File: config.mk
export PLATFORM = ihp-sg13g2
export DESIGN_NAME = uidbufr_interconnect
export DESIGN_NICKNAME = d
export VERILOG_FILES = /design/src/rtl/uidbufr_interconnect.sv
export SDC_FILE = /design/constraint.sdc
export NUM_CORES = 1
export LEC_CHECK = 0
export BUFFER_PORTS_ARGS = -buffer_cell sg13g2_buf_2
export CAP_MARGIN = 20
export CORE_MARGIN = 22
export CORE_UTILIZATION = 36
export DETAILED_ROUTE_END_ITERATION = 10
export GPL_TIMING_DRIVEN = 0
export PLACE_DENSITY = 0.72
export REMOVE_ABC_BUFFERS = 1
export SLEW_MARGIN = 20
export SYNTH_ARGS = -nofsm -noshare
export SYNTH_HDL_FRONTEND = slang
export SYNTH_SLANG_ARGS = --single-unit
File: constraint.sdc
create_clock -name ui_clk -period 1.1 [get_ports ui_clk]
set_input_delay 0.165 -clock ui_clk [delete_from_list [all_inputs] [get_ports ui_clk]]
set_output_delay 0.165 -clock ui_clk [all_outputs]
set_load 0.005 [all_outputs]
File: src/rtl/uidbufr_interconnect.sv
// uidbufr_interconnect
//   Four-to-one FDMA read-channel arbiter (ui_clk domain). Up to four uidbuf
//   read engines share one FDMA read port. One requester is granted per burst;
//   the busy and data strobes of that burst are returned only to the winner.
//
//   Build option: define UIDBUFR_RR_ARB_EN for round-robin arbitration
//   (search starts at a priority pointer, wraps ch4 -> ch1). Undefined gives
//   fixed priority ch1 > ch2 > ch3 > ch4.
//
// Ports
//   ui_clk, ui_rstn            clock, asynchronous active-low reset
//   fdma_raddr_n/rareq_n/rsize_n   requester n burst request (n = 1..4)
//   fdma_rbusy_n/rdata_n/rvalid_n  return path to requester n
//   fdma_raddr/rareq/rsize     request to the FDMA controller
//   fdma_rbusy/rdata/rvalid    response from the FDMA controller
//   grant_ch                   current or last granted channel (0 = ch1)
module uidbufr_interconnect #(
    parameter int AXI_DATA_WIDTH = 32,
    parameter int AXI_ADDR_WIDTH = 23
) (
    input  logic                      ui_clk,
    input  logic                      ui_rstn,

    input  logic [AXI_ADDR_WIDTH-1:0] fdma_raddr_1,
    input  logic                      fdma_rareq_1,
    input  logic [15:0]               fdma_rsize_1,
    output logic                      fdma_rbusy_1,
    output logic [AXI_DATA_WIDTH-1:0] fdma_rdata_1,
    output logic                      fdma_rvalid_1,

    input  logic [AXI_ADDR_WIDTH-1:0] fdma_raddr_2,
    input  logic                      fdma_rareq_2,
    input  logic [15:0]               fdma_rsize_2,
    output logic                      fdma_rbusy_2,
    output logic [AXI_DATA_WIDTH-1:0] fdma_rdata_2,
    output logic                      fdma_rvalid_2,

    input  logic [AXI_ADDR_WIDTH-1:0] fdma_raddr_3,
    input  logic                      fdma_rareq_3,
    input  logic [15:0]               fdma_rsize_3,
    output logic                      fdma_rbusy_3,
    output logic [AXI_DATA_WIDTH-1:0] fdma_rdata_3,
    output logic                      fdma_rvalid_3,

    input  logic [AXI_ADDR_WIDTH-1:0] fdma_raddr_4,
    input  logic                      fdma_rareq_4,
    input  logic [15:0]               fdma_rsize_4,
    output logic                      fdma_rbusy_4,
    output logic [AXI_DATA_WIDTH-1:0] fdma_rdata_4,
    output logic                      fdma_rvalid_4,

    output logic [AXI_ADDR_WIDTH-1:0] fdma_raddr,
    output logic                      fdma_rareq,
    output logic [15:0]               fdma_rsize,
    input  logic                      fdma_rbusy,
    input  logic [AXI_DATA_WIDTH-1:0] fdma_rdata,
    input  logic                      fdma_rvalid,

    output logic [1:0]                grant_ch
);

    typedef enum logic [1:0] {
        IDLE = 2'd0,
        REQ  = 2'd1,
        BUSY = 2'd2
    } state_t;

    state_t                    state;
    logic [3:0]                req_vec;
    logic [1:0]                win;
    logic                      found;
    logic [AXI_ADDR_WIDTH-1:0] sel_addr;
    logic [15:0]               sel_size;
    logic                      active;

    assign req_vec = {fdma_rareq_4, fdma_rareq_3, fdma_rareq_2, fdma_rareq_1};

`ifdef UIDBUFR_RR_ARB_EN
    logic [1:0] ptr;
    logic [1:0] idx;

    // First requester at or after the pointer, wrapping ch4 -> ch1.
    always_comb begin
        win   = ptr;
        found = 1'b0;
        idx   = '0;
        for (int unsigned i = 0; i < 4; i++) begin
            idx = ptr + 2'(i);
            if (!found && req_vec[idx]) begin
                found = 1'b1;
                win   = idx;
            end
        end
    end
`else
    // Lowest-numbered requester wins.
    always_comb begin
        win   = '0;
        found = 1'b0;
        for (int unsigned i = 0; i < 4; i++) begin
            if (!found && req_vec[2'(i)]) begin
                found = 1'b1;
                win   = 2'(i);
            end
        end
    end
`endif

    always_comb begin
        sel_addr = fdma_raddr_1;
        sel_size = fdma_rsize_1;
        case (win)
            2'd1: begin
                sel_addr = fdma_raddr_2;
                sel_size = fdma_rsize_2;
            end
            2'd2: begin
                sel_addr = fdma_raddr_3;
                sel_size = fdma_rsize_3;
            end
            2'd3: begin
                sel_addr = fdma_raddr_4;
                sel_size = fdma_rsize_4;
            end
            default: ;
        endcase
    end

    always_ff @(posedge ui_clk or negedge ui_rstn) begin
        if (!ui_rstn) begin
            state      <= IDLE;
            grant_ch   <= '0;
            fdma_rareq <= 1'b0;
            fdma_raddr <= '0;
            fdma_rsize <= '0;
`ifdef UIDBUFR_RR_ARB_EN
            ptr        <= '0;
`endif
        end else begin
            case (state)
                IDLE: begin
                    if (found) begin
                        grant_ch   <= win;
                        fdma_raddr <= sel_addr;
                        fdma_rsize <= sel_size;
                        fdma_rareq <= 1'b1;
                        state      <= REQ;
                    end
                end
                REQ: begin
                    if (fdma_rbusy) begin
                        fdma_rareq <= 1'b0;
                        state      <= BUSY;
                    end
                end
                BUSY: begin
                    if (!fdma_rbusy) begin
`ifdef UIDBUFR_RR_ARB_EN
                        ptr <= grant_ch + 2'd1;
`endif
                        state <= IDLE;
                    end
                end
                default: state <= IDLE;
            endcase
        end
    end

    // Return path is purely combinational; gating on state keeps stray
    // controller strobes seen in IDLE away from every requester.
    assign active = (state != IDLE);

    assign fdma_rbusy_1  = fdma_rbusy  & active & (grant_ch == 2'd0);
    assign fdma_rbusy_2  = fdma_rbusy  & active & (grant_ch == 2'd1);
    assign fdma_rbusy_3  = fdma_rbusy  & active & (grant_ch == 2'd2);
    assign fdma_rbusy_4  = fdma_rbusy  & active & (grant_ch == 2'd3);
    assign fdma_rvalid_1 = fdma_rvalid & active & (grant_ch == 2'd0);
    assign fdma_rvalid_2 = fdma_rvalid & active & (grant_ch == 2'd1);
    assign fdma_rvalid_3 = fdma_rvalid & active & (grant_ch == 2'd2);
    assign fdma_rvalid_4 = fdma_rvalid & active & (grant_ch == 2'd3);

    assign fdma_rdata_1 = fdma_rdata;
    assign fdma_rdata_2 = fdma_rdata;
    assign fdma_rdata_3 = fdma_rdata;
    assign fdma_rdata_4 = fdma_rdata;

endmodule

* Yosys cells after proc, flatten, opt, wreduce, memory -nomap -nowiden
Cells that the tools add are included.
** Storage, ports and cells
- Input bits :: 196
- Bits in registers :: 44
- Output and inout bits :: 178
- Logic and storage cells :: 55
** Operators by class
- Muxes and demuxes :: 16
- Reductions and logical operators :: 13
- Equal/unequal tests :: 11
- Bitwise logic cells :: 10
** Operators by type and width (number)
- $pmux W23 S3 :: 1
- $pmux W16 S3 :: 1
- $and A1 B1 Y1 :: 10
- $eq A2 B2 Y1 const B :: 5
- $mux W2 :: 5
- $mux W1 :: 7
- $eq A2 B1 Y1 const B :: 3
- $ne A2 B2 Y1 const B :: 3
- $pmux W2 S3 :: 1
- $reduce_and A3 Y1 :: 2
- $logic_not A2 Y1 :: 2
- $reduce_bool A2 Y1 :: 2
- $logic_and A1 B1 Y1 :: 3
- $logic_not A1 Y1 :: 3
- $pmux W1 S2 :: 1
- $reduce_and A2 Y1 :: 1

* Depth between registers and ports, before layout
Gate-level depths: netlist of run 1.
- Depth in word-level cells :: 12
- Mapped depth :: 7
- Mapped depth without buffers :: 4

* Least setup slack after synthesis of run 1
Ideal clock, no wire load.
- Path type :: input -> register
- From :: input port fdma_rareq_4
- To :: register fdma_raddr[0]
- Data required time :: 0.975 ns
- Setup slack :: 0.252 ns
- Setup time :: 0.125 ns
- Cell stages on the path :: 7
- Buffers on the path :: 3
- Arrival :: 0.723 ns
- Cell sequence :: buf_8 > nor2b_2 > buf_8 > buf_8 > a21o_1 > a22oi_1 > a21oi_1
** Between the ends
- Word-level cells in the longest chain between the ends :: 4
- Elaborated cells on any way between the ends :: 8
- Classes of those cells :: eq/ne: 3; mux: 3; reduce/logical: 2
** Ends and longest elaborated chain
- start: declaration :: RTL line 46 : input logic fdma_rareq_4,
- $logic_and A1 B1 Y1 (*) :: RTL line 101 : if (!found && req_vec[2'(i)]) begin
- $mux W2 :: RTL line 101
- $eq A2 B2 Y1 or $eq A2 B1 Y1 (tied branches) :: RTL line 112 : case (win)
- $pmux W23 S3 :: RTL line 112
- end signal: assignment :: RTL line 144 : fdma_raddr <= sel_addr;
- end: declaration :: RTL line 52 : output logic [AXI_ADDR_WIDTH-1:0] fdma_raddr,
Every way passes the cells marked *; elsewhere a longest branch is shown, timed or not.
A chain may end at the register's enable or synchronous reset.

* Worst setup path after layout of run 1
- From :: input port fdma_rareq_4
- To :: register fdma_rsize[9]
** Between the ends
- Word-level cells in the longest chain between the ends :: 4
- Elaborated cells on any way between the ends :: 8
- Classes of those cells :: eq/ne: 3; mux: 3; reduce/logical: 2
** Ends and longest elaborated chain
- $logic_and A1 B1 Y1 (*) :: RTL line 101
- $mux W2 :: RTL line 101
- $eq A2 B2 Y1 or $eq A2 B1 Y1 (tied branches) :: RTL line 112
- $pmux W16 S3 :: RTL line 112
- end signal: assignment :: RTL line 145 : fdma_rsize <= sel_size;
- end: declaration :: RTL line 54 : output logic [15:0] fdma_rsize,
Marked as above.

==> run_results.csv, run 1 <==
group,metric,value,unit
power,intPower,5.29,mW
placed_design,hpwlAfterDp,23.1,mm
timing,fin_skew,0.00244,ns
global_routing,grt_overflow_total,0,
placed_design,placed_area,8200,um^2
timing,period_minus_slack,1.07,ns
yosys,synth_warnings,1,
global_routing,track_usage,10.2,%
worst_hold_path,min_path_cells,2,
yosys,synthCells,602,
timing,max_freq,933,MHz
yosys,yosys.area.top_type_share,30.1,%
die,num_rows,37,
global_routing,grt_pass1_wl,36.9,mm
placed_design,dp.cells,714,
layout,antenna_cells,0,
yosys,synth_area_leader_cell,"dfrbpq_1",
clock_tree,ctsHoldBuffers,0,
die,io_pins,374,
layout,final_area,9020,um^2
worst_hold_path,min_to,"state[1]",
status,status,"complete, no violations",
timing,fin_crit_sh,97.4,%
drt,wl_metal4,424,um
global_routing,grt_pass1_vias,4691,
die,design.core.area,19700,um^2
placed_design,pre_cts_slack,-0.960,ns
drt,route.vias.total,4565,
critical_path,rrSetupSlack,0.06,ns
power,power_density,811,nW/um^2
layout,multiInputGateArea,3560,um^2
yosys,yosysMostFrequentCell,"buf_1",
critical_path,cp.arrival,1.13,ns
power,p_switching,2.03,mW
yosys,synth-main-ff-cell,"dfrbpq_1",
power,p_leak,718,nW
yosys,synth_commonest_cells,"144 x buf_1, 79 x a21oi_1, 45 x nor2_1",
timing,drv_fanout,0,
drt,wl_metal3,13.7,mm
yosys,ys_seq_area_share,30.1,%
clock_tree,clk_latency,0.18,ns
drt,drt-pass1-iter-count,4,
layout,area_growth,26.0,%
power,power_frac_comb,38.4,%
clock_tree,numClockSinks,44,
timing,hold_violations,0,
job,cap_violations,0,
yosys,ys_ff_latch,44,
critical_path,worstSetupEndpointType,"flop",
clock_tree,cts_tree,"done",
die,tapCellCount,0,
critical_path,start_kind,"input pin",
critical_path,r2r_cells,7,
worst_hold_path,holdCritStartpoint,"fdma_rbusy",
yosys,synth.cell_area,7160,um^2
layout,fin_util,45.9,%
placed_design,portBuffers,213,
critical_path,cp.required,1.16,ns
clock_tree,cts_root_buffer,"buf_8",
layout,n_fill_cell,1268,
power,irDropWorstVdd,6.20,mV
clock_tree,cts_made_buffers,9,
power,p_clk_share,14.4,%
layout,finalNonFillerCells,739,
drt,drtIter0Drc,239,
power,swShare,27.8,%
critical_path,critical_path_class,"in -> reg",
clock_tree,ctsLongestPathBuffers,2,
global_routing,grt_max_degree,9,
layout,drive_gt1_share,36.8,%
clock_tree,htree_levels,3,
clock_tree,clkTransAtPathRegs,0.03,ns
timing,setup-violations-final,0,
drt,ant_nets,0,
layout,nets,933,
layout,seq_area,2160,um^2
yosys,ys_types,24,
yosys,postSynthAreaPerCell,11.9,um^2
placed_design,gp_congestion,0.606,
drt,drt_drc_violations_left,0,
critical_path,reg2reg_to,"fdma_raddr[22]",
timing,setup_slack,0.0287,ns
power,total_power,7.32,mW
critical_path,path_max_fanout,8,
drt,wl_metal2,11.1,mm
die,die_h,185,um
timing,relSlewSlack,90.1,%
yosys,synth_area_leaders,"dfrbpq_1 30%, buf_1 15%, a21oi_1 10%",
power,p_seq_share,47.3,%
timing,worst_pin_slew,0.249,ns
critical_path,reg2reg_from,"state[1]",
drt,viasPerCell,6.18,
die,initial_core_util,36.4,%
drt,top_layer_used,"Metal5",
worst_hold_path,hp-class,"in -> reg",
die,die_w,185,um
timing,slew_violations,0,
drt,routedWlPerCell,36.7,um
die,dieArea,34200,um^2
global_routing,antenna_found_initial,0,
drt,routed_wl,27.1,mm
metrics by stage:
stage	hold slack, ns	setup TNS [ns]
floorplan	0.252	-14.05
global placement	0.290	-62.37
CTS	0.168	-0.137
finish	0.180	0
detailed placement	0.294	-29.69
global route	0.170	-0.0110
layout make-up:
class | instances | area share (%)
multi-input cells | 380 | 39.4
clock buffers | 9 | 2.35
flip-flops and latches | 44 | 23.9
clock inverters | 4 | 0.241
repair buffers | 299 | 33.8
inverters | 3 | 0.181
cell usage in the layout, fill, tap and decap left out, types with 3 or more instances in the layout:
cell type / instances
nand2_1: 40
nor2_2: 3
a22oi_1: 38
nand2b_1: 41
buf_4: 13
buf_8: 33
dfrbpq_1: 42
nor3_1: 5
buf_1: 44
nor2_1: 44
inv_1: 7
a21o_1: 39
nor2b_1: 38
o21ai_1: 42
buf_2: 218
a21oi_1: 79
kinds of logic (layout without fill, tap and decap cells):
| family | Yosys count | in the layout | synth area share [%] |
|---|---|---|---|
| AOI/OAI and AO/OA | 199 | 199 | 28.2 |
| DFF | 44 | 44 | 30.1 |
| and+or+nand+nor | 179 | 179 | 21.0 |
| muxes | 1 | 1 | 0.254 |
| buffers and inverters | 178 | 315 | 20.2 |
| xor gates and xnor gates | 1 | 1 | 0.203 |
metal layers:
metal / global-route usage, % / up-vias
Metal5: 2.71 / -
Metal4: 0 / 73
Metal3: 18.8 / 151
Metal2: 18.7 / 2130
Metal1: - / 2211
power groups by stage:
stage	registers [mW]	clock network (mW)	logic [mW]
after CTS	3.46	1.07	2.68
after global routing	3.52	1.13	3.09
after floorplan	3.45	0	0.958
after global placement	3.44	0	2.14
final	3.46	1.05	2.81
after detailed placement	3.47	0	2.39
sequential cells by signal (all words and copies together), names as in the netlist:
name and count:
fdma_raddr 23, fdma_rareq 1, fdma_rsize 16, grant_ch 2
state 2
how the worst max path moves through the flow:
stage	start	endpoint	slack (ns)	cells after the start
4_1_cts	fdma_rareq_2	fdma_raddr[0]	-0.02	8
3_5_place_dp	fdma_rareq_3	fdma_rsize[0]	-0.96	12
3_3_place_gp	fdma_rareq_1	grant_ch[0]	-1.52	4
5_1_grt	state[1]	fdma_rsize[6]	-0.005	7
2_1_floorplan	state[0]	grant_ch[0]	-0.41	3
6_report	fdma_rareq_4	fdma_rsize[9]	0.03	11
worst max-delay path, cell delays in order:
cell	delay (ns)
buf_2	0.09
buf_8	0.09
buf_8	0.09
nor4_2	0.15
nor2b_2	0.10
buf_8	0.10
buf_8	0.08
buf_8	0.08
buf_8	0.08
nor2_1	0.06
a21oi_1	0.04
what timing repair did:
action,CTS,global route
setup endpoints to repair,43,40
resized for setup,77,23
pin swaps,2,5
setup buffers,7,7
(Power assumes the default switching activity.)
==> run 2: changes to the inputs <==
Settings changed: ABC_AREA set to 0, CORE_UTILIZATION 36 to 42, PLACE_DENSITY 0.72 to 0.83.
==> run 2 against run 1 <==
Compared with the run above: final area down 2.8%; first-iteration DRC count increased by 31%; sequential power about the same; clock power decreased by 35%; maximum frequency grew 0.20%.
==> run_results.csv, run 2 (synthesis gave the netlist of run 1 again) <==
group,metric,value,unit
critical_path,path_max_fanout,8,
power,total_power,6.86,mW
timing,hold_violations,0,
layout,nets,933,
critical_path,startpoint,"fdma_rareq_3",
clock_tree,htree_levels,3,
timing,setup_slack,0.0308,ns
placed_design,dp.cells,717,
timing,slew_violations,0,
critical_path,cp.required,1.21,ns
clock_tree,cts_root_buffer,"buf_4",
clock_tree,numClockSinks,44,
timing,fin_crit_sh,97.2,%
layout,n_fill_cell,981,
layout,final_common_cell,"buf_2",
power,p_switching,2.00,mW
timing,worst_pin_slew,0.249,ns
timing,period_minus_slack,1.07,ns
drt,route.vias.total,4767,
timing,max_freq,935,MHz
layout,antenna_cells,0,
global_routing,track_usage,11.8,%
critical_path,critical_path_class,"in -> reg",
critical_path,reg2reg_from,"state[0]",
critical_path,worstSetupEndpointType,"flop",
timing,grt_setup_unrepaired,"false",
drt,drt_drc_violations_left,0,
placed_design,pre_cts_slack,-0.830,ns
timing,fin_skew,0.00833,ns
layout,reg.largest.list,"fdma_raddr x23, fdma_rsize x16",
global_routing,grt_pass1_wl,38.6,mm
power,p_clk_share,10.0,%
die,dieArea,30500,um^2
clock_tree,clkTransAtPathRegs,0.05,ns
die,initial_core_util,42.8,%
placed_design,portBuffers,213,
drt,ant_nets,0,
die,num_rows,34,
layout,area_growth,22.5,%
drt,drtIter0Drc,313,
critical_path,cp.arrival,1.17,ns
timing,finalSetupTns,0,ns
drt,routedWlPerCell,38.3,um
power,power_density,783,nW/um^2
timing,setup-violations-final,0,
global_routing,antenna_found_initial,0,
layout,final_area,8770,um^2
layout,top_register,"fdma_raddr",
layout,finalNonFillerCells,739,
clock_tree,cts_tree,"done",
die,io_pins,374,
power,p_seq_share,50.4,%
layout,fin_util,52.4,%
placed_design,gp_congestion,0.626,
clock_tree,ctsLongestPathBuffers,2,
power,intPower,4.86,mW
global_routing,grt_pass1_vias,4693,
layout,multiInputGateArea,3560,um^2
power,irDropWorstVdd,9.83,mV
worst_hold_path,holdCritStartpoint,"fdma_rbusy",
critical_path,start_kind,"input pin",
layout,largest_reg_flops,23,
timing,whs,0.123,ns
job,cap_violations,0,
drt,routed_wl,28.3,mm
status,status,"complete, no violations",
layout,drive_gt1_share,37.3,%
drt,drt-pass1-iter-count,4,
die,die_h,175,um
layout,final_cell_mix,"230 x buf_2, 78 x a21oi_1, 45 x nor2_1",
layout,seq_area,2160,um^2
global_routing,grt_max_degree,9,
die,tapCellCount,0,
power,p_leak,559,nW
clock_tree,cts_made_buffers,9,
die,die_w,175,um
die,design.core.area,16700,um^2
clock_tree,clk_latency,0.23,ns
timing,relSlewSlack,90.1,%
global_routing,grt_overflow_total,0,
power,swShare,29.2,%
timing,drv_fanout,0,
worst_hold_path,hp-class,"in -> reg",
placed_design,hpwlAfterDp,24.0,mm
placed_design,placed_area,8220,um^2
drt,viasPerCell,6.45,
power,power_frac_comb,39.6,%
run 2: critical path: stages:
cell and delay (ns):
buf_2 0.07, buf_2 0.12, buf_2 0.12, buf_4 0.11
nor2_2 0.14, buf_8 0.12, buf_4 0.11, a22oi_1 0.11
a21oi_1 0.11
run 2: final cells by class:
type	instances	area share [%]
timing repair buffer	299	32.8
clock inverter	4	0.248
sequential	44	24.6
clock buffer	9	1.49
inverter	3	0.186
multi-input combinational	380	40.6
run 2: final timing paths:
check,end,slack [ns],depth (start not counted)
max reg2reg,fdma_rsize[10],0.07,7
min in group asynchronous,fdma_rsize[9],0.29,2
max,fdma_raddr[13],0.03,9
max in group asynchronous,fdma_rsize[2],0.49,3
min reg2reg,fdma_rsize[3],0.31,2
min,state[1],0.12,2
run 2: routing by layer:
metal	routed length, um	vias to the layer above	track usage [%]
Metal5	2020	-	3.07
Metal4	1030	93	0
Metal3	13200	258	19.8
Metal2	12000	2218	24.5
Metal1	-	2198	-
run 2: repair_timing:
item	in CTS	in global routing
pin swaps	1	1
endpoints found under the setup margin	43	41
hold buffers	0	0
setup buffers	7	6
resized for setup	58	25
run 2: power by group through the flow:
stage          logic (mW)  clock network, mW  registers [mW]
2_1_floorplan       0.958                  0            3.45
5_1_grt              2.99              0.759            3.51
6_report             2.72              0.686            3.46
3_3_place_gp         2.11                  0            3.44
4_1_cts              2.52              0.703            3.46
3_5_place_dp         2.42                  0            3.47
